This run uses the IHP SG13G2 PDK with a modified .lib file. The gates' delay, capacitance and power values were changed, so the results differ from those of the original IHP SG13G2. The other PDK files (.lef, .gds, wire RC) are unchanged.

`config.mk`:
```
export PLATFORM = ihp-sg13g2
export DESIGN_NAME = uart8_receiver
export DESIGN_NICKNAME = d
export VERILOG_FILES = /design/src/rtl/uart8_receiver_pkg.sv /design/src/rtl/uart8_receiver.sv
export SDC_FILE = /design/constraint.sdc
export NUM_CORES = 1
export LEC_CHECK = 0
export ABC_AREA = 1
export ABC_CLOCK_PERIOD_IN_PS = 2009
export BUFFER_PORTS_ARGS = -buffer_cell sg13g2_buf_2
export CORE_MARGIN = 22
export CORE_UTILIZATION = 55
export CTS_BUF_LIST = sg13g2_buf_4 sg13g2_buf_8
export CTS_CLUSTER_DIAMETER = 200
export CTS_CLUSTER_SIZE = 8
export DETAILED_ROUTE_END_ITERATION = 10
export LIB_FILES = /design/modified/sg13g2_stdcell_typ_1p20V_25C.lib
export PLACE_DENSITY = 0.85
export SETUP_SLACK_MARGIN = 0.3
export SLEW_MARGIN = 20
export SYNTH_ARGS = -nofsm -noshare
export SYNTH_HDL_FRONTEND = slang
export SYNTH_SLANG_ARGS = --single-unit
export TNS_END_PERCENT = 20
```
`constraint.sdc`:
```
create_clock -name clk -period 2.01 [get_ports clk]
set_clock_uncertainty 0.1 [all_clocks]
set_input_delay 0.201 -clock clk [delete_from_list [all_inputs] [get_ports clk]]
set_output_delay 0.201 -clock clk [all_outputs]
set_load 0.01 [all_outputs]
```
`src/rtl/uart8_receiver_pkg.sv`:
```
// -----------------------------------------------------------------------------
// uart8_receiver_pkg
//   Shared definitions for the UART receive path. The state encodings and the
//   default data width are common to the receiver and the matching
//   transmitter, so both import them from here rather than redefining them.
//
//   Contents:
//     DATA_BITS_8  - default number of data bits per frame
//     rx_state_e   - frame state encoding (IDLE / START / DATA / STOP)
//     majority3()  - 2-of-3 vote used when majority sampling is built in
// -----------------------------------------------------------------------------
package uart8_receiver_pkg;

  localparam int DATA_BITS_8 = 8;

  typedef enum logic [1:0] {
    STATE_IDLE      = 2'd0,
    STATE_START_BIT = 2'd1,
    STATE_DATA_BITS = 2'd2,
    STATE_STOP_BIT  = 2'd3
  } rx_state_e;

  function automatic logic majority3(input logic a, input logic b, input logic c);
    return (a & b) | (a & c) | (b & c);
  endfunction

endpackage

```
`src/rtl/uart8_receiver.sv`:
```
// -----------------------------------------------------------------------------
// uart8_receiver
//   Oversampling UART receiver: one start bit, DATA_BITS data bits (LSB
//   first), one stop bit, no parity. The clock runs at OVERSAMPLE x baud and
//   each bit is decided at phase OVERSAMPLE/2-1 of its bit period. A good
//   frame loads 'out' and pulses 'done'; a low stop bit pulses 'err' and
//   leaves 'out' untouched. A start edge is only accepted once the line has
//   been seen high (the 'armed' flag), so a held-low break cannot retrigger.
//
//   Parameters:
//     DATA_BITS   data bits per frame (default 8)
//     OVERSAMPLE  clk cycles per bit, power of two, >= 8 (default 16)
//
//   Ports:
//     clk    in   OVERSAMPLE x baud clock, rising edge
//     rst_n  in   synchronous active-low reset
//     en     in   enables start detection only; a running frame completes
//     in     in   serial rx line, idles high
//     out    out  last good word, held until the next good frame
//     done   out  one-cycle pulse after a good stop bit
//     busy   out  high while a frame is in progress
//     err    out  one-cycle pulse after a low stop bit (framing error)
//
//   Build option:
//     UART_RX_MAJORITY_EN  when defined, each bit is the 2-of-3 majority of
//                          three consecutive line samples instead of one.
// -----------------------------------------------------------------------------
module uart8_receiver
  import uart8_receiver_pkg::*;
#(
  parameter int DATA_BITS  = DATA_BITS_8,
  parameter int OVERSAMPLE = 16
) (
  input  logic                 clk,
  input  logic                 rst_n,
  input  logic                 en,
  input  logic                 in,
  output logic [DATA_BITS-1:0] out,
  output logic                 done,
  output logic                 busy,
  output logic                 err
);

  localparam int PHASE_W = $clog2(OVERSAMPLE);
  localparam int IDX_W   = (DATA_BITS > 1) ? $clog2(DATA_BITS) : 1;

  localparam logic [PHASE_W-1:0] SAMPLE_PHASE = PHASE_W'(OVERSAMPLE / 2 - 1);
  localparam logic [IDX_W-1:0]   LAST_IDX     = IDX_W'(DATA_BITS - 1);

  rx_state_e             state, state_nxt;
  logic [PHASE_W-1:0]    phase, phase_nxt;
  logic [IDX_W-1:0]      bit_idx, bit_idx_nxt;
  logic [DATA_BITS-1:0]  shift, shift_nxt;
  logic [DATA_BITS-1:0]  out_nxt;
  logic                  done_nxt, err_nxt, busy_nxt;
  logic                  armed, armed_nxt;
  logic                  at_sample;
  logic                  sample_bit;

  // ---------------------------------------------------------------------------
  // Bit value at the sample point
  // ---------------------------------------------------------------------------
`ifdef UART_RX_MAJORITY_EN
  // Two delayed copies of the line give three consecutive samples ending at
  // the sample point, so the decision edge (and therefore latency) is the
  // same as the single-sample build. The history idles at the line's idle
  // level.
  logic in_d1, in_d2;

  always_ff @(posedge clk) begin
    if (!rst_n) begin
      in_d1 <= 1'b1;
      in_d2 <= 1'b1;
    end else begin
      in_d1 <= in;
      in_d2 <= in_d1;
    end
  end

  assign sample_bit = majority3(in_d2, in_d1, in);
`else
  assign sample_bit = in;
`endif

  assign at_sample = (phase == SAMPLE_PHASE);

  // ---------------------------------------------------------------------------
  // Next-state and output logic
  // ---------------------------------------------------------------------------
  always_comb begin
    // NOTE: every variable gets a default before the case so no path leaves
    // one unassigned; that is what keeps this block free of inferred latches.
    state_nxt   = state;
    phase_nxt   = phase + PHASE_W'(1);  // wraps naturally: OVERSAMPLE is 2^n
    bit_idx_nxt = bit_idx;
    shift_nxt   = shift;
    out_nxt     = out;
    armed_nxt   = armed;
    done_nxt    = 1'b0;
    err_nxt     = 1'b0;

    unique case (state)
      STATE_IDLE: begin
        phase_nxt = '0;
        if (in) begin
          armed_nxt = 1'b1;
        end else if (armed && en) begin
          state_nxt = STATE_START_BIT;
          armed_nxt = 1'b0;
        end
      end

      STATE_START_BIT: begin
        if (at_sample) begin
          if (sample_bit) begin
            // Line went back high before mid-bit: a glitch, not a start.
            state_nxt = STATE_IDLE;
          end else begin
            state_nxt   = STATE_DATA_BITS;
            bit_idx_nxt = '0;
          end
        end
      end

      STATE_DATA_BITS: begin
        if (at_sample) begin
          shift_nxt[bit_idx] = sample_bit;
          if (bit_idx == LAST_IDX) begin
            state_nxt = STATE_STOP_BIT;
          end else begin
            bit_idx_nxt = bit_idx + IDX_W'(1);
          end
        end
      end

      STATE_STOP_BIT: begin
        if (at_sample) begin
          state_nxt = STATE_IDLE;
          if (sample_bit) begin
            out_nxt   = shift;
            done_nxt  = 1'b1;
            // The stop bit itself proves the line is high, so an immediate
            // back-to-back start edge is accepted on the very next cycle.
            armed_nxt = 1'b1;
          end else begin
            err_nxt = 1'b1;
          end
        end
      end

      default: begin
        state_nxt = STATE_IDLE;
      end
    endcase

    busy_nxt = (state_nxt != STATE_IDLE);
  end

  // ---------------------------------------------------------------------------
  // State register
  // ---------------------------------------------------------------------------
  always_ff @(posedge clk) begin
    if (!rst_n) begin
      // NOTE: the shift register is ordinary flops, not a RAM, so it is
      // cleared with the rest; a reset mid-frame then leaves nothing behind.
      state   <= STATE_IDLE;
      phase   <= '0;
      bit_idx <= '0;
      shift   <= '0;
      out     <= '0;
      armed   <= 1'b0;
      done    <= 1'b0;
      err     <= 1'b0;
      busy    <= 1'b0;
    end else begin
      // NOTE: non-blocking assignments so every flop samples the pre-edge
      // values computed above, independent of statement order.
      state   <= state_nxt;
      phase   <= phase_nxt;
      bit_idx <= bit_idx_nxt;
      shift   <= shift_nxt;
      out     <= out_nxt;
      armed   <= armed_nxt;
      done    <= done_nxt;
      err     <= err_nxt;
      busy    <= busy_nxt;
    end
  end

endmodule

```
`ihp-sg13g2_excerpts/config.mk`:
```
# From ihp-sg13g2/config.mk (excerpt)
# A value set with ?= is a default, which the design's own settings replace.
export DONT_USE_CELLS += \
sg13g2_lgcp_1 \
sg13g2_sighold \
sg13g2_slgcp_1 \
sg13g2_dfrbp_2
export CORE_MARGIN ?= 17.5
export PLACE_DENSITY ?= 0.65
export MIN_ROUTING_LAYER    ?= Metal2
export MAX_ROUTING_LAYER    ?= Metal5
```
`ihp-sg13g2_excerpts/tech.lef`:
```
# From ihp-sg13g2/lef/sg13g2_tech.lef (excerpt)
LAYER Metal1
  TYPE ROUTING ;
  DIRECTION HORIZONTAL ;
  PITCH 0.42 ;
  WIDTH 0.16 ;
END Metal1
LAYER Metal2
  TYPE ROUTING ;
  DIRECTION VERTICAL ;
  PITCH 0.48 ;
  WIDTH 0.20 ;
END Metal2
LAYER Metal3
  TYPE ROUTING ;
  DIRECTION HORIZONTAL ;
  PITCH 0.42 ;
  WIDTH 0.20 ;
END Metal3
LAYER Metal4
  TYPE ROUTING ;
  DIRECTION VERTICAL ;
  PITCH 0.48 ;
  WIDTH 0.20 ;
END Metal4
LAYER Metal5
  TYPE ROUTING ;
  DIRECTION HORIZONTAL ;
  PITCH 0.42 ;
  WIDTH 0.20 ;
END Metal5
# From ihp-sg13g2/lef/sg13g2_stdcell.lef (excerpt)
SITE CoreSite
  CLASS CORE ;
  SIZE 0.48 BY 3.78 ;
END CoreSite
```
`ihp-sg13g2_excerpts/setRC.tcl`:
```
# From ihp-sg13g2/setRC.tcl (excerpt)
# Resistance in kohm and capacitance in pF, per um of wire. Final timing uses extracted values instead.
set_layer_rc -layer Metal2 -resistance 2.53519E-03 -capacitance 1.69121E-04
set_layer_rc -layer Metal3 -resistance 1.54329E-03 -capacitance 1.82832E-04
set_layer_rc -layer Metal4 -resistance 6.31424E-04 -capacitance 1.66454E-04
set_layer_rc -layer Metal5 -resistance 6.84051E-04 -capacitance 8.57431E-05
set_wire_rc -signal -resistance 2.07259E-03 -capacitance 1.73072E-04
set_wire_rc -clock -resistance 2.48603E-03 -capacitance 1.44812E-04
```
`ihp-sg13g2_excerpts/modified/cells.lib`:
```
/* modified .lib (not the original values) */
/* Excerpt of the modified library that the flow read. It holds, for a selection of cell families,
   the type with the most instances after synthesis of the first run. It also covers part of the
   worst setup path after synthesis of the first run. Some of that path's arcs have their delay
   table, with only the index points near the path's slews and loads. Of an arc's conditions, only
   those that set its delay on the path are kept. The other tables are samples, cut to their first
   index points. Everything else is left out. */
/* /design/modified/sg13g2_stdcell_typ_1p20V_25C.lib (modified) */
library (sg13g2_stdcell_typ_1p20V_25C) {
  delay_model : table_lookup;
  capacitive_load_unit (1,pf);
  leakage_power_unit : "1pW";
  time_unit : "1ns";
  voltage_unit : "1V";
  nom_voltage : 1.2;
  power_lut_template (POWER_7x7ds1) {
    variable_1 : input_transition_time;
    variable_2 : total_output_net_capacitance;
  }
  lu_table_template (TIMING_DELAY_7x7ds1) {
    variable_1 : input_net_transition;
    variable_2 : total_output_net_capacitance;
  }
  power_lut_template (passive_POWER_7x1ds1) {
    variable_1 : input_transition_time;
  }
  cell (sg13g2_a21oi_1) {
    area : 9.072;
    cell_leakage_power : 87.0025;
    pin (Y) {
      direction : "output";
      function : "!((A1*A2)+B1)";
      timing () {
        related_pin : "A1";
        timing_sense : negative_unate;
        timing_type : combinational;
        cell_rise (TIMING_DELAY_7x7ds1) {
          index_1 ("0.0186, 0.0966, 0.174");
          index_2 ("0.001, 0.0234, 0.039");
          values ( \
            "0.0647361, 0.24661, 0.370856", \
            "0.100254, 0.291404, 0.416234", \
            "0.119697, 0.329064, 0.455483" \
          );
        }
      }
      internal_power () {
        related_pin : "B1";
        rise_power (POWER_7x7ds1) {
          index_1 ("0.0186, 0.0966");
          index_2 ("0.001, 0.0234, 0.039");
          values ( \
            "0.00238116, 0.00285625, 0.00281243", \
            "0.00231805, 0.00259201, 0.00264301" \
          );
        }
      }
    }
    pin (A1) {
      direction : "input";
      capacitance : 0.00298378;
      rise_capacitance : 0.00295606;
      fall_capacitance : 0.0030115;
    }
    pin (A2) {
      direction : "input";
      capacitance : 0.003019;
      rise_capacitance : 0.00306486;
      fall_capacitance : 0.00297313;
    }
    pin (B1) {
      direction : "input";
      capacitance : 0.00284951;
      rise_capacitance : 0.00291931;
      fall_capacitance : 0.00277971;
    }
  }
  cell (sg13g2_buf_1) {
    area : 7.2576;
    cell_leakage_power : 102.595;
    pin (X) {
      direction : "output";
      function : "A";
      timing () {
        related_pin : "A";
        timing_sense : positive_unate;
        timing_type : combinational;
        cell_rise (TIMING_DELAY_7x7ds1) {
          index_1 ("0.0186, 0.0966, 0.174");
          index_2 ("0.001, 0.0234, 0.039");
          values ( \
            "0.0849885, 0.197189, 0.271704", \
            "0.141886, 0.25518, 0.329816", \
            "0.177477, 0.292032, 0.366527" \
          );
        }
      }
    }
    pin (A) {
      direction : "input";
      capacitance : 0.00242183;
      rise_capacitance : 0.00245322;
      fall_capacitance : 0.00239043;
    }
  }
  cell (sg13g2_dfrbpq_1) {
    area : 48.9888;
    cell_leakage_power : 255.258;
    pin (Q) {
      direction : "output";
      function : "IQ";
      timing () {
        related_pin : "CLK";
        timing_sense : non_unate;
        timing_type : rising_edge;
        cell_rise (TIMING_DELAY_7x7ds1) {
          index_1 ("0.0186, 0.0966, 0.174");
          index_2 ("0.0234, 0.039");
          values ( \
            "0.243712, 0.291359", \
            "0.285672, 0.333447", \
            "0.313775, 0.361538" \
          );
        }
      }
    }
    pin (CLK) {
      direction : "input";
      capacitance : 0.00282507;
      rise_capacitance : 0.00302874;
      fall_capacitance : 0.00258746;
      internal_power () {
        rise_power (passive_POWER_7x1ds1) {
          index_1 ("0.0186, 0.0966, 0.174");
          values ( \
            "0.00872697, 0.0084218, 0.00844265" \
          );
        }
      }
    }
    pin (D) {
      direction : "input";
      capacitance : 0.00144801;
      rise_capacitance : 0.00143772;
      fall_capacitance : 0.00145831;
    }
    pin (RESET_B) {
      direction : "input";
      capacitance : 0.00518839;
      rise_capacitance : 0.00519852;
      fall_capacitance : 0.00517995;
    }
    ff (IQ,IQN) {
      clear : "RESET_B'";
      clocked_on : "CLK";
      next_state : "D";
    }
  }
  cell (sg13g2_inv_1) {
    area : 5.4432;
    cell_leakage_power : 40.322;
    pin (Y) {
      direction : "output";
      function : "!(A)";
    }
    pin (A) {
      direction : "input";
      capacitance : 0.00249468;
      rise_capacitance : 0.0025397;
      fall_capacitance : 0.00244967;
    }
  }
  cell (sg13g2_inv_4) {
    area : 10.8864;
    pin (Y) {
      direction : "output";
      function : "!(A)";
      timing () {
        related_pin : "A";
        timing_sense : negative_unate;
        timing_type : combinational;
        cell_fall (TIMING_DELAY_7x7ds1) {
          index_1 ("0.0186, 0.0966, 0.174");
          index_2 ("0.001, 0.0936");
          values ( \
            "0.0304148, 0.134854", \
            "0.0598032, 0.220056", \
            "0.0746764, 0.283542" \
          );
        }
      }
    }
    pin (A) {
      direction : "input";
      capacitance : 0.00976236;
      rise_capacitance : 0.0099374;
      fall_capacitance : 0.00958723;
    }
  }
  cell (sg13g2_nand2_1) {
    area : 7.2576;
    cell_leakage_power : 75.5584;
    pin (Y) {
      direction : "output";
      function : "!(A*B)";
      timing () {
        related_pin : "A";
        timing_sense : negative_unate;
        timing_type : combinational;
        cell_fall (TIMING_DELAY_7x7ds1) {
          index_1 ("0.174, 0.3294");
          index_2 ("0.001, 0.0234, 0.039");
          values ( \
            "0.128257, 0.392336, 0.52687", \
            "0.162501, 0.501452, 0.659279" \
          );
        }
      }
    }
    pin (A) {
      direction : "input";
      capacitance : 0.00242418;
      rise_capacitance : 0.00245922;
      fall_capacitance : 0.00238914;
    }
    pin (B) {
      direction : "input";
      capacitance : 0.00250162;
      rise_capacitance : 0.00260067;
      fall_capacitance : 0.00240257;
    }
  }
  cell (sg13g2_nor2_1) {
    area : 7.2576;
    cell_leakage_power : 70.485;
    pin (Y) {
      direction : "output";
      function : "!(A+B)";
    }
    pin (A) {
      direction : "input";
      capacitance : 0.00304068;
      rise_capacitance : 0.00301218;
      fall_capacitance : 0.00306918;
    }
    pin (B) {
      direction : "input";
      capacitance : 0.00291906;
      rise_capacitance : 0.00299277;
      fall_capacitance : 0.00284534;
    }
  }
  cell (sg13g2_nor2_2) {
    area : 10.8864;
    pin (Y) {
      direction : "output";
      function : "!(A+B)";
      timing () {
        related_pin : "B";
        timing_sense : negative_unate;
        timing_type : combinational;
        cell_rise (TIMING_DELAY_7x7ds1) {
          index_1 ("0.0186, 0.0966");
          index_2 ("0.001, 0.0234");
          values ( \
            "0.0391367, 0.12514", \
            "0.064997, 0.167885" \
          );
        }
      }
    }
    pin (A) {
      direction : "input";
      capacitance : 0.00580332;
      rise_capacitance : 0.0057576;
      fall_capacitance : 0.00584904;
    }
    pin (B) {
      direction : "input";
      capacitance : 0.00560432;
      rise_capacitance : 0.00575112;
      fall_capacitance : 0.00545751;
    }
  }
  cell (sg13g2_o21ai_1) {
    area : 9.072;
    cell_leakage_power : 83.5824;
    pin (Y) {
      direction : "output";
      function : "!((A1+A2)*B1)";
      timing () {
        related_pin : "B1";
        timing_sense : negative_unate;
        timing_type : combinational;
        when : "(!A1 * A2)";
        cell_rise (TIMING_DELAY_7x7ds1) {
          index_1 ("0.174, 0.3294");
          index_2 ("0.001, 0.0234");
          values ( \
            "0.0706389, 0.207298", \
            "0.0906905, 0.272981" \
          );
        }
      }
      internal_power () {
        related_pin : "B1";
        rise_power (POWER_7x7ds1) {
          index_1 ("0.0186, 0.0966");
          index_2 ("0.001, 0.0234, 0.039");
          values ( \
            "0.00188149, 0.00245205, 0.00244358", \
            "0.0017111, 0.00218983, 0.00223313" \
          );
        }
      }
    }
    pin (A1) {
      direction : "input";
      capacitance : 0.00397843;
      rise_capacitance : 0.00408773;
      fall_capacitance : 0.00386913;
    }
    pin (A2) {
      direction : "input";
      capacitance : 0.00394191;
      rise_capacitance : 0.0041625;
      fall_capacitance : 0.00372132;
    }
    pin (B1) {
      direction : "input";
      capacitance : 0.00378736;
      rise_capacitance : 0.00389355;
      fall_capacitance : 0.00368118;
    }
  }
  cell (sg13g2_tiehi) {
    area : 7.2576;
    cell_leakage_power : 33.0977;
    pin (L_HI) {
      direction : "output";
      function : "1";
    }
  }
  cell (sg13g2_xnor2_1) {
    area : 14.5152;
    cell_leakage_power : 148.023;
    pin (Y) {
      direction : "output";
      function : "!(A^B)";
      timing () {
        related_pin : "A";
        timing_sense : non_unate;
        timing_type : combinational;
        cell_rise (TIMING_DELAY_7x7ds1) {
          index_1 ("0.0186, 0.0966");
          index_2 ("0.001, 0.0234");
          values ( \
            "0.100633, 0.344868", \
            "0.151585, 0.404379" \
          );
        }
      }
    }
    pin (A) {
      direction : "input";
      capacitance : 0.00449743;
      rise_capacitance : 0.00452398;
      fall_capacitance : 0.00447088;
    }
    pin (B) {
      direction : "input";
      capacitance : 0.00407065;
      rise_capacitance : 0.00408769;
      fall_capacitance : 0.00405361;
    }
  }
}
```
(results with the modified .lib)
======== Yosys cells after proc, flatten, opt, wreduce, memory -nomap -nowiden ========
Index checks and enable logic that the tools add are counted.
Widths: inputs -> output; s select.
storage, ports and cells
  register bits ........................... 29
  input bits .............................. 4
  logic and storage cells ................. 61
  output and inout port bits .............. 11
operators by class
  equality and inequality tests ........... 12
  add/sub/neg operators ................... 2
  $lt $le $gt $ge ......................... 2
  multiplexer cells ....................... 23
  bitwise operators ....................... 1
  reductions and logical operators ........ 12
operators by type and width
  kind                 number
  $mux 2               7
  $mux 3               4
  $ne 2x2->1 const B   6
  $bwmux 8             1
  $pmux 2 s4           1
  $mux 1               7
  $pmux 3 s2           1
  $reduce_and 3->1     2
  $reduce_bool 2->1    3
  $reduce_and 5->1     1
  $add 4x1->4 const B  1
  $eq 2x2->1 const B   2
  $eq 4x3->1 const B   1
  $lt 3x4->1 const B   1
  $reduce_and 4->1     1
  $add 3x1->3 const B  1
  $demux 1 s3          1
  $eq 3x3->1 const B   1
  $ge 3x1->1 const B   1
  $ne 3x3->1 const B   1
  $eq 2x1->1 const B   1
  $logic_and 1x1->1    2
  $logic_not 2->1      1
  $pmux 1 s2           1
  3 further kinds      3

======== Longest topological paths before layout ========
Gate-level depths: netlist of the first run.
  depth after elaboration ................. 5
  depth in mapped cells ................... 8
  mapped depth without buffers ............ 8

======== Worst setup path before layout of the first run ========
Ideal clock, no wire load.
  path kind ............................... reg2reg
  from .................................... register state[1]
  to ...................................... register state[0]
  period minus slack after synthesis ...... 1.487 ns
  path slack .............................. 0.523 ns
  setup time .............................. 0.147 ns
  required time ........................... 1.763 ns
  data arrival time ....................... 1.241 ns
  path buffers ............................ 0
  cell stages (with the launch flop) ...... 8
  path through ............................ dfrbpq_1 > inv_4 > nor2_2 > inv_1 > nor3_1 > nand2_1 > o21ai_1 > nor2b_1
on the way
  word-level cells in the longest chain between the ends .. 2
  elaborated cells on any way between the ends .. 5
  classes of those cells .................. eq/ne (3); mux (1); reduce/logical (1)
ends and longest elaborated chain
  item                                RTL line               source
  start, declared                     uart8_receiver.sv:50   rx_state_e state, state_nxt;
  start signal, assigned              uart8_receiver.sv:178  state <= state_nxt;
  $eq 2x2->1 (tied with other cells)  uart8_receiver.sv:102  unique case (state)
  $pmux 2 s4 *                        uart8_receiver.sv:102
Every way passes the cells marked *; elsewhere a longest branch is shown, timed or not.
A chain may end at the register's enable or synchronous reset.

======== Final worst setup path of the first run ========
  from .................................... register phase[0]
  to ...................................... register out[2]
on the way
  word-level cells in the longest chain between the ends .. 2
ends and longest elaborated chain
  item                               RTL line               source
  start, declared                    uart8_receiver.sv:51   logic [PHASE_W-1:0] phase, phase_nxt;
  start signal, assigned             uart8_receiver.sv:179  phase <= phase_nxt;
  $eq 4x3->1                         uart8_receiver.sv:85   assign at_sample = (phase == SAMPLE_PHASE);
  $reduce_and 3->1 (no source line)  n/a
  end signal, assigned               uart8_receiver.sv:182  out <= out_nxt;
  end, declared                      uart8_receiver.sv:38   output logic [DATA_BITS-1:0] out,
No other way between the ends.

======== Cells and area after synthesis of the first run, for the excerpt's cell types ========
cells by type
  cell type                     number  total area (um2)
  dfrbpq_1                      29      1420.7
  o21ai_1                       21      190.5
  nor2_1                        19      137.9
  a21oi_1                       18      163.3
  inv_1                         18      98.0
  nand2_1                       10      72.6
  buf_1                         2       14.5
  xnor2_1                       1       14.5
  inv_4                         1       10.9
  nor2_2                        1       10.9
  tiehi                         1       7.3
  types not in the excerpt (8)  32      317.5
  all cells                     153     2458.5

======== Slew, load and delay along the worst setup path after synthesis of the first run ========
Ideal clock, no wire load.
start of the path
  path kind ............................... reg2reg
  launch clock arrival .................... 0.0000 ns
arc by arc
  cell type  arc       edges         input slew (ns)  load (pF)  arc delay (ns)
  dfrbpq_1   CLK to Q  rise to rise  0.0000           0.0307     0.2559
  inv_4      A to Y    rise to fall  0.1455           0.0121     0.0921
  nor2_2     B to Y    fall to rise  0.0658           0.0142     0.1116
  inv_1      A to Y    rise to fall  0.1038           0.0057     0.1074
  nor3_1     C to Y    fall to rise  0.0740           0.0096     0.1899
  nand2_1    A to Y    rise to fall  0.2132           0.0095     0.2443
  o21ai_1    B1 to Y   fall to rise  0.1899           0.0053     0.0999
  nor2b_1    B_N to Y  rise to rise  0.1065           0.0014     0.1396
at the end point
  data arrival time ....................... 1.2406 ns
  required time ........................... 1.7632 ns
  path slack .............................. 0.5226 ns

(results with the modified .lib)
==> results of run 1 <==
[layout make-up]
type	instances	area [sq um]
tie cells	29	210
multi-input cells	100	922
inverters	20	123
fillers	199	1200
flip-flops and latches	29	1420
clock inverters	3	16.3
repair buffers	29	258
clock buffers	9	131
[worst paths after layout]
path                                  to  slack (ns)  cells after the start
worst min register to register  phase[0]        0.21                      1
worst max-delay path              out[2]        0.25                      6
worst min-delay path            shift[1]        0.15                      3
worst max register to register    out[2]        0.25                      6
[per-layer routing]
layer / vias to the layer above / wire, microns
Metal1: 636 / -
Metal2: 523 / 2380
Metal5: - / 0
Metal4: 0 / 162
Metal3: 39 / 1690
[where the power goes]
| group | switching, W | internal (W) |
|---|---|---|
| Clock | 0.000135 | 0.000121 |
| Sequential | 0.00000191 | 0.000615 |
| Combinational | 0.0000213 | 0.00000868 |
[cell families after synthesis]
group | after synthesis | share of synthesized area, %
other | 1 | 0.295
and+or+nand+nor | 60 | 21.0
AOI/OAI and AO/OA | 39 | 14.4
xor gates and xnor gates | 1 | 0.590
DFF | 29 | 57.8
buffers and inverters | 23 | 5.90
[worst min-delay path, delay by kind of cell]
| kind | cells | cell delay (ns) |
|---|---|---|
| buf+inv | 1 | 0.16 |
| simple gates | 2 | 0.21 |
[layout by cell type, fill, tap and decap left out, drive strengths merged]
cell	Yosys	final
nor3	13	13
dfrbpq	29	29
inv	20	23
buf	3	36
tiehi	1	29
o21ai	21	21
nor2b	7	7
nand2b	1	1
xnor2	1	1
nor4	5	5
a21oi	18	18
nand2	14	14
dlygate4sd3	0	2
nor2	20	20
[state kept, by name (all words and copies together), names as in the netlist]
| register | cells |
|---|---|
| done | 1 |
| busy | 1 |
| armed | 1 |
| state | 2 |
| shift | 8 |
| out | 8 |
| bit_idx | 3 |
| err | 1 |
| phase | 4 |
[per-stage QoR]
stage	std cells	area, sq um	worst slack (ns)	hold slack [ns]	utilization, %
after floorplan	181	2660	0.523	0.173	-
after global placement	197	2800	0.268	0.202	65.2
after detailed placement	197	2800	0.157	0.211	65.2
after CTS	214	3000	0.296	0.00114	70.1
after global routing	219	3080	0.121	0.128	71.9
final	219	3080	0.253	0.147	71.9
[timing repair]
action,4_1_cts,5_1_grt
gates cloned,0,0
setup endpoints to repair,14,22
pin swaps,3,7
resized for setup,3,10
hold buffers,1,1
hold endpoints to repair,1,1
setup buffers,4,4
==> impl_results.html, run 1 <==
<table>
<tr><th>Metric</th><th>Value</th></tr>
<tr><th colspan="2">STA</th></tr>
<tr><td>Pins over their fanout limit</td><td>0</td></tr>
<tr><td>Fin. max-slew vios</td><td>0</td></tr>
<tr><td>Part of the cycle the worst path needs</td><td>87.4%</td></tr>
<tr><td>Final count of hold timing violations</td><td>0</td></tr>
<tr><td>Highest clock rate</td><td>0.569 GHz</td></tr>
<tr><td>Relative max-transition margin</td><td>86.7%</td></tr>
<tr><td>Transition time of the tightest slew-check pin</td><td>0.334 ns</td></tr>
<tr><td>Summed negative setup slack over all endpoints</td><td>0 ns</td></tr>
<tr><td>Setup repair after global routing missed its margin</td><td>true</td></tr>
<tr><td>Final setup violation count</td><td>0</td></tr>
<tr><td>Post-layout min period</td><td>1.76 ns</td></tr>
<tr><th colspan="2">CTS</th></tr>
<tr><td>Clock-pin slew reported for the worst setup and hold paths after clock tree synthesis</td><td>0.07 ns</td></tr>
<tr><td>Clock latency on the worst-skew pair</td><td>0.40 ns</td></tr>
<tr><td>H-tree levels</td><td>3</td></tr>
<tr><td>Cell at the root of the clock tree</td><td>sg13g2_buf_4</td></tr>
<tr><td>Cts bufs inserted</td><td>9</td></tr>
<tr><td>Number of sinks handled by clock tree synthesis</td><td>29</td></tr>
<tr><td>Maximum buffer depth of the clock tree</td><td>2</td></tr>
<tr><td>Clock tree from TritonCTS</td><td>built</td></tr>
<tr><th colspan="2">Critical path</th></tr>
<tr><td>Slowest library cell on the worst path</td><td>sg13g2_nand2_2</td></tr>
<tr><td>Kind of end point of the critical path</td><td>register</td></tr>
<tr><td>Biggest fanout along the worst timing path</td><td>6</td></tr>
<tr><td>Beginning of the critical path</td><td>phase[0]</td></tr>
<tr><td>Path type of the worst setup path</td><td>reg2reg</td></tr>
<tr><td>Required time of the critical path</td><td>2.18 ns</td></tr>
<tr><td>Element type at the critical path start</td><td>register</td></tr>
<tr><td>Worst path top cell family by delay</td><td>simple AND/OR/NAND/NOR gates</td></tr>
<tr><td>Maximum single-stage delay on the critical path</td><td>0.35 ns</td></tr>
<tr><td>Arrival time of data at the critical path endpoint</td><td>1.93 ns</td></tr>
<tr><td>Number of buffers and inverters on the critical path</td><td>1</td></tr>
<tr><td>CP most frequent cell</td><td>sg13g2_nand2_2</td></tr>
<tr><td>Reg2reg start</td><td>phase[0]</td></tr>
<tr><td>Cells along the critical path</td><td>nand2_2 -&gt; nor3_2 -&gt; nand2_2 -&gt; buf_1 -&gt; o21ai_1 -&gt; a21oi_1</td></tr>
<tr><th colspan="2">Logic synthesis</th></tr>
<tr><td>Library cell with the largest summed area after synthesis</td><td>sg13g2_dfrbpq_1</td></tr>
<tr><td>Number of library cell types mapped by synthesis</td><td>19</td></tr>
<tr><td>Synthesized instance count</td><td>153</td></tr>
<tr><td>Per-instance average area after synthesis</td><td>16.1 sq um</td></tr>
<tr><td>Summed instance area of the synthesized netlist</td><td>2460 sq um</td></tr>
<tr><td>Count of state elements after synthesis</td><td>29</td></tr>
<tr><td>Top post-synthesis cells by count</td><td>sg13g2_dfrbpq_1, sg13g2_o21ai_1, sg13g2_nor2_1, sg13g2_a21oi_1, sg13g2_inv_1</td></tr>
<tr><td>Area share of the leading cell type in the synthesized netlist</td><td>57.8%</td></tr>
<tr><td>Yosys warnings</td><td>1</td></tr>
<tr><td>Sequential share of the synthesized area</td><td>57.8%</td></tr>
<tr><td>Cell with the most instances after synthesis</td><td>sg13g2_dfrbpq_1</td></tr>
<tr><td>Most frequently used flop master after synthesis</td><td>sg13g2_dfrbpq_1</td></tr>
<tr><td>Leading post-synthesis cells by cell area</td><td>sg13g2_dfrbpq_1, sg13g2_o21ai_1, sg13g2_a21oi_1</td></tr>
<tr><th colspan="2">Routing</th></tr>
<tr><td>Routed Wire Length</td><td>4.23 mm</td></tr>
<tr><td>Drt wl/cell</td><td>19.3 microns</td></tr>
<tr><td>Via-to-Cell Ratio</td><td>5.47</td></tr>
<tr><td>Count of nets left with antenna violations after detail routing</td><td>0</td></tr>
<tr><td>First-pass DRT Iterations</td><td>4</td></tr>
<tr><td>Number of DRC markers in iteration 0</td><td>78</td></tr>
<tr><td>Number of vias in the routed layout</td><td>1,198</td></tr>
<tr><td>DRC errors left</td><td>0</td></tr>
<tr><th colspan="2">Global routing</th></tr>
<tr><td>Largest net degree at the start of global routing</td><td>9</td></tr>
<tr><td>Metal3 routing resource usage after global routing</td><td>6.99%</td></tr>
<tr><td>Routing usage on Metal4</td><td>0%</td></tr>
<tr><td>Routing usage on Metal2</td><td>13.7%</td></tr>
<tr><td>Global-route congestion overflow total</td><td>0</td></tr>
<tr><td>Wire length of the first global-routing pass</td><td>6.60 mm</td></tr>
<tr><td>Antenna violations before repair</td><td>0</td></tr>
<tr><td>Grt peak-use layer</td><td>Metal2</td></tr>
<tr><td>Via count of the first global-routing pass</td><td>1,173</td></tr>
<tr><td>All-Layer GR Usage</td><td>4.95%</td></tr>
<tr><th colspan="2">Place</th></tr>
<tr><td>Port Buf Inserts</td><td>14</td></tr>
<tr><td>Gp weighted congestion</td><td>0.510</td></tr>
<tr><td>HPWL Detailed</td><td>2.96 mm</td></tr>
<tr><th colspan="2">Floorplan</th></tr>
<tr><td>Tap cells</td><td>0</td></tr>
<tr><td>Chip width</td><td>111 microns</td></tr>
<tr><td>IO Count</td><td>15</td></tr>
<tr><td>Effective utilization at floorplan</td><td>57.3%</td></tr>
<tr><td>Area of the core region</td><td>4290 sq um</td></tr>
<tr><td>Number of placement rows</td><td>17</td></tr>
<tr><td>DIE HEIGHT</td><td>111 microns</td></tr>
<tr><td>Die area</td><td>12,300 sq um</td></tr>
<tr><th colspan="2">Worst hold path</th></tr>
<tr><td>Worst min-delay path class</td><td>in2reg</td></tr>
<tr><td>Worst hold path startpoint</td><td>in</td></tr>
<tr><th colspan="2">Pwr</th></tr>
<tr><td>Total Power</td><td>0.000903 W</td></tr>
<tr><td>Power density over the cells</td><td>293 nW/um^2</td></tr>
<tr><td>Leakage Power</td><td>56.1 nW</td></tr>
<tr><td>Peak VDD IR</td><td>1.75 mV</td></tr>
<tr><th colspan="2">Flow run</th></tr>
<tr><td>Number of max-cap violations</td><td>0</td></tr>
<tr><th colspan="2">Cells and area</th></tr>
<tr><td>Layout area overhead</td><td>25.5%</td></tr>
<tr><td>Ant. Diodes</td><td>0</td></tr>
<tr><td>Layout cell share with drive strength beyond 1</td><td>20.1%</td></tr>
<tr><td>Total Nets Final</td><td>222</td></tr>
<tr><th colspan="2">Run status</th></tr>
<tr><td>Status</td><td>complete, no violations</td></tr>
</table>
Power figures use the tool's default switching activity.
==> run 2, diff against run 1 <==
ABC_CLOCK_PERIOD_IN_PS = not set   (was 2009)
clock period = 2.2 ns   (was 2.01 ns; I/O delays follow)
(results with the modified .lib)
==> impl_results.html, run 2 (same netlist as run 1, synthesis figures left out) <==
<table>
<tr><th>Metric</th><th>Value</th></tr>
<tr><th colspan="2">Run status</th></tr>
<tr><td>Status</td><td>complete, no violations</td></tr>
<tr><th colspan="2">Flow run</th></tr>
<tr><td>Number of max-cap violations</td><td>0 (unchanged)</td></tr>
<tr><th colspan="2">Pwr</th></tr>
<tr><td>Peak VDD IR</td><td>2.10 mV (+20%)</td></tr>
<tr><td>Leakage Power</td><td>56.5 nW (+0.69%)</td></tr>
<tr><td>Power density over the cells</td><td>275 nW/um^2 (-6.0%)</td></tr>
<tr><th colspan="2">CTS</th></tr>
<tr><td>H-tree levels</td><td>3 (unchanged)</td></tr>
<tr><td>Clock-pin slew reported for the worst setup and hold paths after clock tree synthesis</td><td>0.07 ns (about the same)</td></tr>
<tr><td>Clock tree from TritonCTS</td><td>built</td></tr>
<tr><td>Cts bufs inserted</td><td>9 (unchanged)</td></tr>
<tr><td># hold bufs at CTS</td><td>0 (-1)</td></tr>
<tr><td>Maximum buffer depth of the clock tree</td><td>2 (unchanged)</td></tr>
<tr><td>Number of sinks handled by clock tree synthesis</td><td>29 (unchanged)</td></tr>
<tr><td>Cell at the root of the clock tree</td><td>sg13g2_buf_4</td></tr>
<tr><td>Clock latency on the worst-skew pair</td><td>0.41 ns (about the same)</td></tr>
<tr><th colspan="2">Critical path</th></tr>
<tr><td>Slowest library cell on the worst path</td><td>sg13g2_nand2_2</td></tr>
<tr><td>Depth of the worst register-to-register path</td><td>6 (unchanged)</td></tr>
<tr><td>Endpoint of the worst register-to-register path</td><td>out[7]</td></tr>
<tr><td>Biggest fanout along the worst timing path</td><td>8 (+2)</td></tr>
<tr><td>Worst-case register-to-register setup slack</td><td>0.30 ns (+0.05 ns)</td></tr>
<tr><td>CP most frequent cell</td><td>sg13g2_nand2_2</td></tr>
<tr><td>Element type at the critical path start</td><td>register</td></tr>
<tr><td>Cells along the critical path</td><td>nand2_2 -&gt; nor3_2 -&gt; nand2_2 -&gt; buf_1 -&gt; o21ai_1 -&gt; a21oi_1</td></tr>
<tr><td>Required time of the critical path</td><td>2.37 ns (+0.19 ns)</td></tr>
<tr><td>Reg2reg start</td><td>phase[0]</td></tr>
<tr><td>Worst path top cell family by delay</td><td>simple AND/OR/NAND/NOR gates</td></tr>
<tr><td>Number of buffers and inverters on the critical path</td><td>1 (unchanged)</td></tr>
<tr><td>Arrival time of data at the critical path endpoint</td><td>2.07 ns (+0.14 ns)</td></tr>
<tr><td>Maximum single-stage delay on the critical path</td><td>0.38 ns (+0.03 ns)</td></tr>
<tr><td>Path type of the worst setup path</td><td>reg2reg</td></tr>
<tr><td>Kind of end point of the critical path</td><td>register</td></tr>
<tr><th colspan="2">STA</th></tr>
<tr><td>Crit path setup slack, layout</td><td>0.303 ns (+0.0503 ns)</td></tr>
<tr><td>Transition time of the tightest slew-check pin</td><td>0.346 ns (+0.0120 ns)</td></tr>
<tr><td>Pins over their fanout limit</td><td>0 (unchanged)</td></tr>
<tr><td>Final setup violation count</td><td>0 (unchanged)</td></tr>
<tr><td>Part of the cycle the worst path needs</td><td>86.2% (-1.2 points)</td></tr>
<tr><td>Post-layout min period</td><td>1.90 ns (+0.140 ns)</td></tr>
<tr><td>Setup repair after global routing missed its margin</td><td>true</td></tr>
<tr><td>Summed negative setup slack over all endpoints</td><td>0 ns (unchanged)</td></tr>
<tr><td>Relative max-transition margin</td><td>86.2% (-0.48 points)</td></tr>
<tr><td>Highest clock rate</td><td>0.527 GHz (-7.4%)</td></tr>
<tr><td>Fin. max-slew vios</td><td>0 (unchanged)</td></tr>
<tr><td>Hold slack</td><td>0.00626 ns (-0.141 ns)</td></tr>
<tr><td>Final count of hold timing violations</td><td>0 (unchanged)</td></tr>
<tr><th colspan="2">Floorplan</th></tr>
<tr><td>IO Count</td><td>15 (unchanged)</td></tr>
<tr><td>Number of placement rows</td><td>17 (unchanged)</td></tr>
<tr><td>Tap cells</td><td>0 (unchanged)</td></tr>
<tr><td>Die area</td><td>12,300 sq um (unchanged)</td></tr>
<tr><td>Effective utilization at floorplan</td><td>57.3% (unchanged)</td></tr>
<tr><td>Area of the core region</td><td>4290 sq um (unchanged)</td></tr>
<tr><td>Chip width</td><td>111 microns (unchanged)</td></tr>
<tr><td>DIE HEIGHT</td><td>111 microns (unchanged)</td></tr>
<tr><th colspan="2">Global routing</th></tr>
<tr><td>Wire length of the first global-routing pass</td><td>6.50 mm (-1.5%)</td></tr>
<tr><td>Largest net degree at the start of global routing</td><td>9 (unchanged)</td></tr>
<tr><td>Antenna violations before repair</td><td>0 (unchanged)</td></tr>
<tr><td>All-Layer GR Usage</td><td>5.00% (+0.051 points)</td></tr>
<tr><td>Via count of the first global-routing pass</td><td>1,135 (-3.2%)</td></tr>
<tr><td>Global-route congestion overflow total</td><td>0 (unchanged)</td></tr>
<tr><th colspan="2">Routing</th></tr>
<tr><td>Drt wl/cell</td><td>19.8 microns (+2.3%)</td></tr>
<tr><td>Number of vias in the routed layout</td><td>1,181 (-1.4%)</td></tr>
<tr><td>First-pass DRT Iterations</td><td>4 (unchanged)</td></tr>
<tr><td>Routed Wire Length</td><td>4.25 mm (+0.43%)</td></tr>
<tr><td>Number of DRC markers in iteration 0</td><td>73 (-6.4%)</td></tr>
<tr><td>Via-to-Cell Ratio</td><td>5.49 (+0.42%)</td></tr>
<tr><td>DRC errors left</td><td>0 (unchanged)</td></tr>
<tr><td>Count of nets left with antenna violations after detail routing</td><td>0 (unchanged)</td></tr>
<tr><td>Post-route Metal2 wirelength</td><td>2.36 mm (-0.55%)</td></tr>
<tr><td>Routed length on Metal3</td><td>1.63 mm (-3.9%)</td></tr>
<tr><td>Routed wl Metal4</td><td>257 microns (+59%)</td></tr>
<tr><th colspan="2">Cells and area</th></tr>
<tr><td>Top library cells by usage in the layout, fill and taps aside</td><td>sg13g2_tiehi, sg13g2_dfrbpq_1, sg13g2_inv_1, sg13g2_o21ai_1, sg13g2_nor2_1</td></tr>
<tr><td>Total Nets Final</td><td>218 (-1.8%)</td></tr>
<tr><td>Fin cells</td><td>215 (-1.8%)</td></tr>
<tr><td>Top flop regs</td><td>out (8), shift (8), phase (4)</td></tr>
<tr><td>Ant. Diodes</td><td>0 (unchanged)</td></tr>
<tr><td>Most common library cell in the layout ignoring fill and taps</td><td>sg13g2_tiehi</td></tr>
<tr><td>Layout cell share with drive strength beyond 1</td><td>16.3% (-3.8 points)</td></tr>
<tr><td>Layout area overhead</td><td>22.3%</td></tr>
<tr><th colspan="2">Place</th></tr>
<tr><td>Gp weighted congestion</td><td>0.510 (about the same)</td></tr>
<tr><td>Cell total after placement</td><td>197 (unchanged)</td></tr>
<tr><td>Setup Slack @ Placement</td><td>0.342 ns (+0.186 ns)</td></tr>
<tr><td>Port Buf Inserts</td><td>14 (unchanged)</td></tr>
<tr><td>HPWL Detailed</td><td>3.18 mm (+7.4%)</td></tr>
<tr><th colspan="2">Worst hold path</th></tr>
<tr><td>Endpoint of the worst hold-timing path</td><td>bit_idx[2]</td></tr>
<tr><td>Hold Crit Depth</td><td>3 (unchanged)</td></tr>
<tr><td>Worst hold path startpoint</td><td>rst_n</td></tr>
<tr><td>Worst min-delay path class</td><td>in2reg</td></tr>
</table>
## run 2: cell count changes in the layout (fill, tap and decap cells not counted), moves of 2 or more
cell                  delta
sg13g2_buf_2             -2
sg13g2_inv_2             -2
sg13g2_nor3_1            +2
sg13g2_inv_1             +2
sg13g2_nor3_2            -2
sg13g2_dlygate4sd3_1     -2
## run 2: cell type report
class / count / area (sq um)
Clock buffer: 9 / 131
Fill cell: 218 / 1280
Timing Repair Buffer: 25 / 207
Multi-Input combinational cell: 100 / 900
Inverter: 20 / 120
Tie cell: 29 / 210
Clock inverter: 3 / 16.3
Sequential cell: 29 / 1420
## run 2: routing by layer
metal   global-route usage [%]  share of wire, %
Metal2                    13.2                56
Metal3                    7.29                38
Metal4                   0.356               6.0
Metal5                       0             0.024
## run 2: stage by stage
step / total power, W / instance area [sq um] / util, %
finish: 0.000827 / 3010 / 70.1
global route: 0.000859 / 3010 / 70.1
CTS: 0.000833 / 2940 / 68.6
detailed placement: 0.000598 / 2800 / 65.2
global placement: 0.000597 / 2800 / 65.2
floorplan: 0.000591 / 2660 / -
## run 2: what timing repair did
item | in CTS | in global routing
endpoints found under the setup margin | 0 | 19
setup buffers | 0 | 6
endpoints found under the hold margin | 0 | 0
gates resized for setup | 0 | 5
## run 2: how the worst max path moves through the flow
stage,start,end,slack [ns],cells after the start
after detailed placement,phase[0],out[7],0.34,6
after global placement,phase[0],out[7],0.47,6
after global routing,phase[0],out[7],0.15,6
after CTS,phase[0],out[4],0.32,5
final,phase[0],out[7],0.30,6
after floorplan,state[1],state[0],0.71,7
## run 2: power by group
| part | switching, W | internal, W | total [W] |
|---|---|---|---|
| Combinational | 0.0000191 | 0.00000653 | 0.0000257 |
| Sequential | 0.00000185 | 0.000562 | 0.000563 |
| Clock | 0.000127 | 0.000111 | 0.000238 |
| Total | 0.000148 | 0.000679 | 0.000827 |
## run 2: worst register-to-register path, stage delays in order, from the launching register on
cell             delay [ns]
sg13g2_dfrbpq_2        0.24
sg13g2_nand2_2         0.17
sg13g2_nor3_2          0.35
sg13g2_nand2_2         0.38
sg13g2_buf_1           0.32
sg13g2_o21ai_1         0.14
sg13g2_a21oi_1         0.07
==> run 3, diff against run 2 <==
ABC_AREA = 0   (was 1)
(results with the modified .lib)
==> impl_results.html, run 3 <==
<table>
<tr><th>Metric</th><th>Value</th></tr>
<tr><th colspan="2">Run status</th></tr>
<tr><td>Status</td><td>complete, no violations</td></tr>
<tr><th colspan="2">Logic synthesis</th></tr>
<tr><td>Area share of the leading cell type in the synthesized netlist</td><td>56.1% (-1.7 points)</td></tr>
<tr><td>Dominant combinational cell family by area after synthesis</td><td>simple AND/OR/NAND/NOR gates</td></tr>
<tr><td>Summed instance area of the synthesized netlist</td><td>2530 sq um (+3.1%)</td></tr>
<tr><td>Complex-gate fraction of the synthesized area</td><td>7.87% (-6.5 points)</td></tr>
<tr><td>Mux contribution to synthesized area</td><td>5.01% (+5.0 points)</td></tr>
<tr><td>Yosys warnings</td><td>1 (unchanged)</td></tr>
<tr><td>Leading post-synthesis cells by cell area</td><td>sg13g2_dfrbpq_1, sg13g2_nand2_1, sg13g2_mux2_1</td></tr>
<tr><td>Sequential share of the synthesized area</td><td>56.1% (-1.7 points)</td></tr>
<tr><td>XOR/XNOR Fraction of Synth Area</td><td>1.15% (+0.55 points)</td></tr>
<tr><td>Most frequently used flop master after synthesis</td><td>sg13g2_dfrbpq_1</td></tr>
<tr><td>Cell with the most instances after synthesis</td><td>sg13g2_dfrbpq_1</td></tr>
<tr><td>Top post-synthesis cells by count</td><td>sg13g2_dfrbpq_1, sg13g2_nand2_1, sg13g2_o21ai_1, sg13g2_and2_1, sg13g2_nor2_1</td></tr>
<tr><td>Area fraction in and, or, nand and nor cells after synthesis</td><td>26.1% (+5.1 points)</td></tr>
<tr><td>Per-instance average area after synthesis</td><td>17.7 sq um (+10%)</td></tr>
<tr><td>Synthesized instance count</td><td>143 (-6.5%)</td></tr>
<tr><td>Library cell with the largest summed area after synthesis</td><td>sg13g2_dfrbpq_1</td></tr>
<tr><td>Count of state elements after synthesis</td><td>29 (unchanged)</td></tr>
<tr><td>Number of library cell types mapped by synthesis</td><td>26 (+7)</td></tr>
<tr><th colspan="2">STA</th></tr>
<tr><td>Summed negative setup slack over all endpoints</td><td>0 ns (unchanged)</td></tr>
<tr><td>Relative max-transition margin</td><td>85.2% (-0.96 points)</td></tr>
<tr><td>Post-layout min period</td><td>1.92 ns (+0.0249 ns)</td></tr>
<tr><td>Part of the cycle the worst path needs</td><td>87.3% (+1.1 points)</td></tr>
<tr><td>Final count of hold timing violations</td><td>0 (unchanged)</td></tr>
<tr><td>Fin. max-slew vios</td><td>0 (unchanged)</td></tr>
<tr><td>Transition time of the tightest slew-check pin</td><td>0.370 ns (+0.0240 ns)</td></tr>
<tr><td>Setup repair after global routing missed its margin</td><td>true</td></tr>
<tr><td>Pins over their fanout limit</td><td>0 (unchanged)</td></tr>
<tr><td>Crit path setup slack, layout</td><td>0.278 ns (-0.0249 ns)</td></tr>
<tr><td>Final setup violation count</td><td>0 (unchanged)</td></tr>
<tr><td>Hold slack</td><td>0.0532 ns (+0.0470 ns)</td></tr>
<tr><td>Highest clock rate</td><td>0.520 GHz (-1.3%)</td></tr>
<tr><th colspan="2">Cells and area</th></tr>
<tr><td>Layout cell share with drive strength beyond 1</td><td>17.3% (+1.0 points)</td></tr>
<tr><td>Total Nets Final</td><td>211 (-3.2%)</td></tr>
<tr><td># fillers</td><td>196 (-10%)</td></tr>
<tr><td>Cell area after layout</td><td>3120 sq um (+3.7%)</td></tr>
<tr><td>Top library cells by usage in the layout, fill and taps aside</td><td>sg13g2_tiehi, sg13g2_dfrbpq_1, sg13g2_nand2_1, sg13g2_buf_2, sg13g2_o21ai_1</td></tr>
<tr><td>Layout area overhead</td><td>23.0%</td></tr>
<tr><td>Most common library cell in the layout ignoring fill and taps</td><td>sg13g2_tiehi</td></tr>
<tr><td>Top flop regs</td><td>out (8), shift (8), phase (4)</td></tr>
<tr><td>Ant. Diodes</td><td>0 (unchanged)</td></tr>
<tr><th colspan="2">Routing</th></tr>
<tr><td>First-pass DRT Iterations</td><td>4 (unchanged)</td></tr>
<tr><td>DRC errors left</td><td>0 (unchanged)</td></tr>
<tr><td>Number of vias in the routed layout</td><td>1,155 (-2.2%)</td></tr>
<tr><td>Via-to-Cell Ratio</td><td>5.55 (+1.1%)</td></tr>
<tr><td>Drt wl/cell</td><td>19.9 microns (+0.79%)</td></tr>
<tr><td>Routed Wire Length</td><td>4.14 mm (-2.5%)</td></tr>
<tr><td>Count of nets left with antenna violations after detail routing</td><td>0 (unchanged)</td></tr>
<tr><td>Number of DRC markers in iteration 0</td><td>72 (-1.4%)</td></tr>
<tr><th colspan="2">Critical path</th></tr>
<tr><td>Biggest fanout along the worst timing path</td><td>5 (-3)</td></tr>
<tr><td>Reg2reg start</td><td>phase[0]</td></tr>
<tr><td>Kind of end point of the critical path</td><td>register</td></tr>
<tr><td>Beginning of the critical path</td><td>phase[0]</td></tr>
<tr><td>Element type at the critical path start</td><td>register</td></tr>
<tr><td>Worst-case register-to-register setup slack</td><td>0.28 ns (-0.02 ns)</td></tr>
<tr><td>Arrival time of data at the critical path endpoint</td><td>2.09 ns (+0.02 ns)</td></tr>
<tr><td>Endpoint of the worst register-to-register path</td><td>shift[6]</td></tr>
<tr><td>CP Capture Point</td><td>shift[6]</td></tr>
<tr><td>Path type of the worst setup path</td><td>reg2reg</td></tr>
<tr><td>Required time of the critical path</td><td>2.37 ns (about the same)</td></tr>
<tr><td>Depth of the worst register-to-register path</td><td>5 (-1)</td></tr>
<tr><th colspan="2">Pwr</th></tr>
<tr><td>Total Power</td><td>0.000820 W (-0.82%)</td></tr>
<tr><td>Power density over the cells</td><td>263 nW/um^2 (-4.4%)</td></tr>
<tr><td>Peak VDD IR</td><td>2.13 mV (+1.4%)</td></tr>
<tr><td>Leakage Power</td><td>57.7 nW (+2.1%)</td></tr>
<tr><th colspan="2">CTS</th></tr>
<tr><td>Maximum buffer depth of the clock tree</td><td>2 (unchanged)</td></tr>
<tr><td>Clock latency on the worst-skew pair</td><td>0.41 ns (about the same)</td></tr>
<tr><td>Clock tree from TritonCTS</td><td>built</td></tr>
<tr><td>H-tree levels</td><td>3 (unchanged)</td></tr>
<tr><td>Clock-pin slew reported for the worst setup and hold paths after clock tree synthesis</td><td>0.07 ns (about the same)</td></tr>
<tr><td>Cell at the root of the clock tree</td><td>sg13g2_buf_4</td></tr>
<tr><td>Number of sinks handled by clock tree synthesis</td><td>29 (unchanged)</td></tr>
<tr><td>Cts bufs inserted</td><td>9 (unchanged)</td></tr>
<tr><th colspan="2">Global routing</th></tr>
<tr><td>Largest net degree at the start of global routing</td><td>9 (unchanged)</td></tr>
<tr><td>All-Layer GR Usage</td><td>4.72% (-0.28 points)</td></tr>
<tr><td>Global-route congestion overflow total</td><td>0 (unchanged)</td></tr>
<tr><td>Antenna violations before repair</td><td>0 (unchanged)</td></tr>
<tr><td>Wire length of the first global-routing pass</td><td>6.42 mm (-1.3%)</td></tr>
<tr><td>Via count of the first global-routing pass</td><td>1,118 (-1.5%)</td></tr>
<tr><th colspan="2">Flow run</th></tr>
<tr><td>Number of max-cap violations</td><td>0 (unchanged)</td></tr>
<tr><th colspan="2">Floorplan</th></tr>
<tr><td>Tap cells</td><td>0 (unchanged)</td></tr>
<tr><td>Area of the core region</td><td>4350 sq um (+1.4%)</td></tr>
<tr><td>DIE HEIGHT</td><td>112 microns (+0.92%)</td></tr>
<tr><td>Chip width</td><td>112 microns (+0.92%)</td></tr>
<tr><td>Die area</td><td>12,500 sq um (+1.9%)</td></tr>
<tr><td>Number of placement rows</td><td>17 (unchanged)</td></tr>
<tr><td>Effective utilization at floorplan</td><td>58.3% (+0.94 points)</td></tr>
<tr><td>IO Count</td><td>15 (unchanged)</td></tr>
<tr><th colspan="2">Place</th></tr>
<tr><td>HPWL Detailed</td><td>3.16 mm (-0.76%)</td></tr>
<tr><td>Gp weighted congestion</td><td>0.469 (-8.0%)</td></tr>
<tr><td>Setup Slack @ Placement</td><td>0.227 ns (-0.115 ns)</td></tr>
<tr><td>Port Buf Inserts</td><td>14 (unchanged)</td></tr>
<tr><td>Placed instance area</td><td>2860 sq um (+2.4%)</td></tr>
<tr><th colspan="2">Worst hold path</th></tr>
<tr><td>Worst min-delay path class</td><td>in2reg</td></tr>
</table>
==> run 3: critical path: stages, from the launching register on <==
cell	delay [ns]
sg13g2_dfrbpq_2	0.24
sg13g2_nand3_1	0.29
sg13g2_buf_2	0.31
sg13g2_nor4_2	0.29
sg13g2_nand3_1	0.29
sg13g2_mux2_1	0.28
==> run 3: what timing repair did <==
item / 4_1_cts / 5_1_grt
endpoints found under the hold margin: 1 / 1
setup buffers: 4 / 2
resized for setup: 1 / 5
hold buffers: 1 / 1
endpoints found under the setup margin: 6 / 10
pin swaps: 1 / 4
==> run 3: kinds of logic after synthesis <==
| family | Yosys count |
|---|---|
| AOI/OAI and AO/OA | 21 |
| xor gates and xnor gates | 2 |
| buffers and inverters | 10 |
| DFF | 29 |
| muxes | 7 |
| other | 1 |
| and+or+nand+nor | 73 |
==> run 3: per-layer routing <==
metal   vias up  wire, microns  GRT usage (%)
Metal4        0            105              0
Metal1      616              -              -
Metal3       26           1610           6.43
Metal2      513           2430           13.4
Metal5        -              0              0
==> run 3: worst min path at each step <==
stage,cells past startpoint,endpoint,from
2_1_floorplan,1,err,in
3_3_place_gp,1,phase[0],phase[0]
3_5_place_dp,1,phase[0],phase[0]
4_1_cts,3,armed,in
5_1_grt,3,bit_idx[0],rst_n
6_report,3,bit_idx[0],rst_n
==> run 3: metrics by stage <==
stage / cells / util, %
floorplan: 171 / -
global placement: 188 / 65.8
detailed placement: 188 / 65.8
CTS: 205 / 70.3
global route: 208 / 71.7
finish: 208 / 71.7
==> run 3: area by class of cell <==
class / instances / area (sq um) / area share (%)
tie: 29 / 210 / 6.75
sequential: 29 / 1420 / 45.7
multi-input combinational: 103 / 1030 / 33.0
clock inverter: 3 / 16.3 / 0.524
inverter: 5 / 27.2 / 0.873
clock buffer: 9 / 131 / 4.19
timing repair buffer: 30 / 281 / 9.02
==> run 3: where the power goes <==
part	internal [W]	switching, W
combinational	0.00000548	0.0000169
clock	0.000111	0.000124
sequential	0.000561	0.00000152
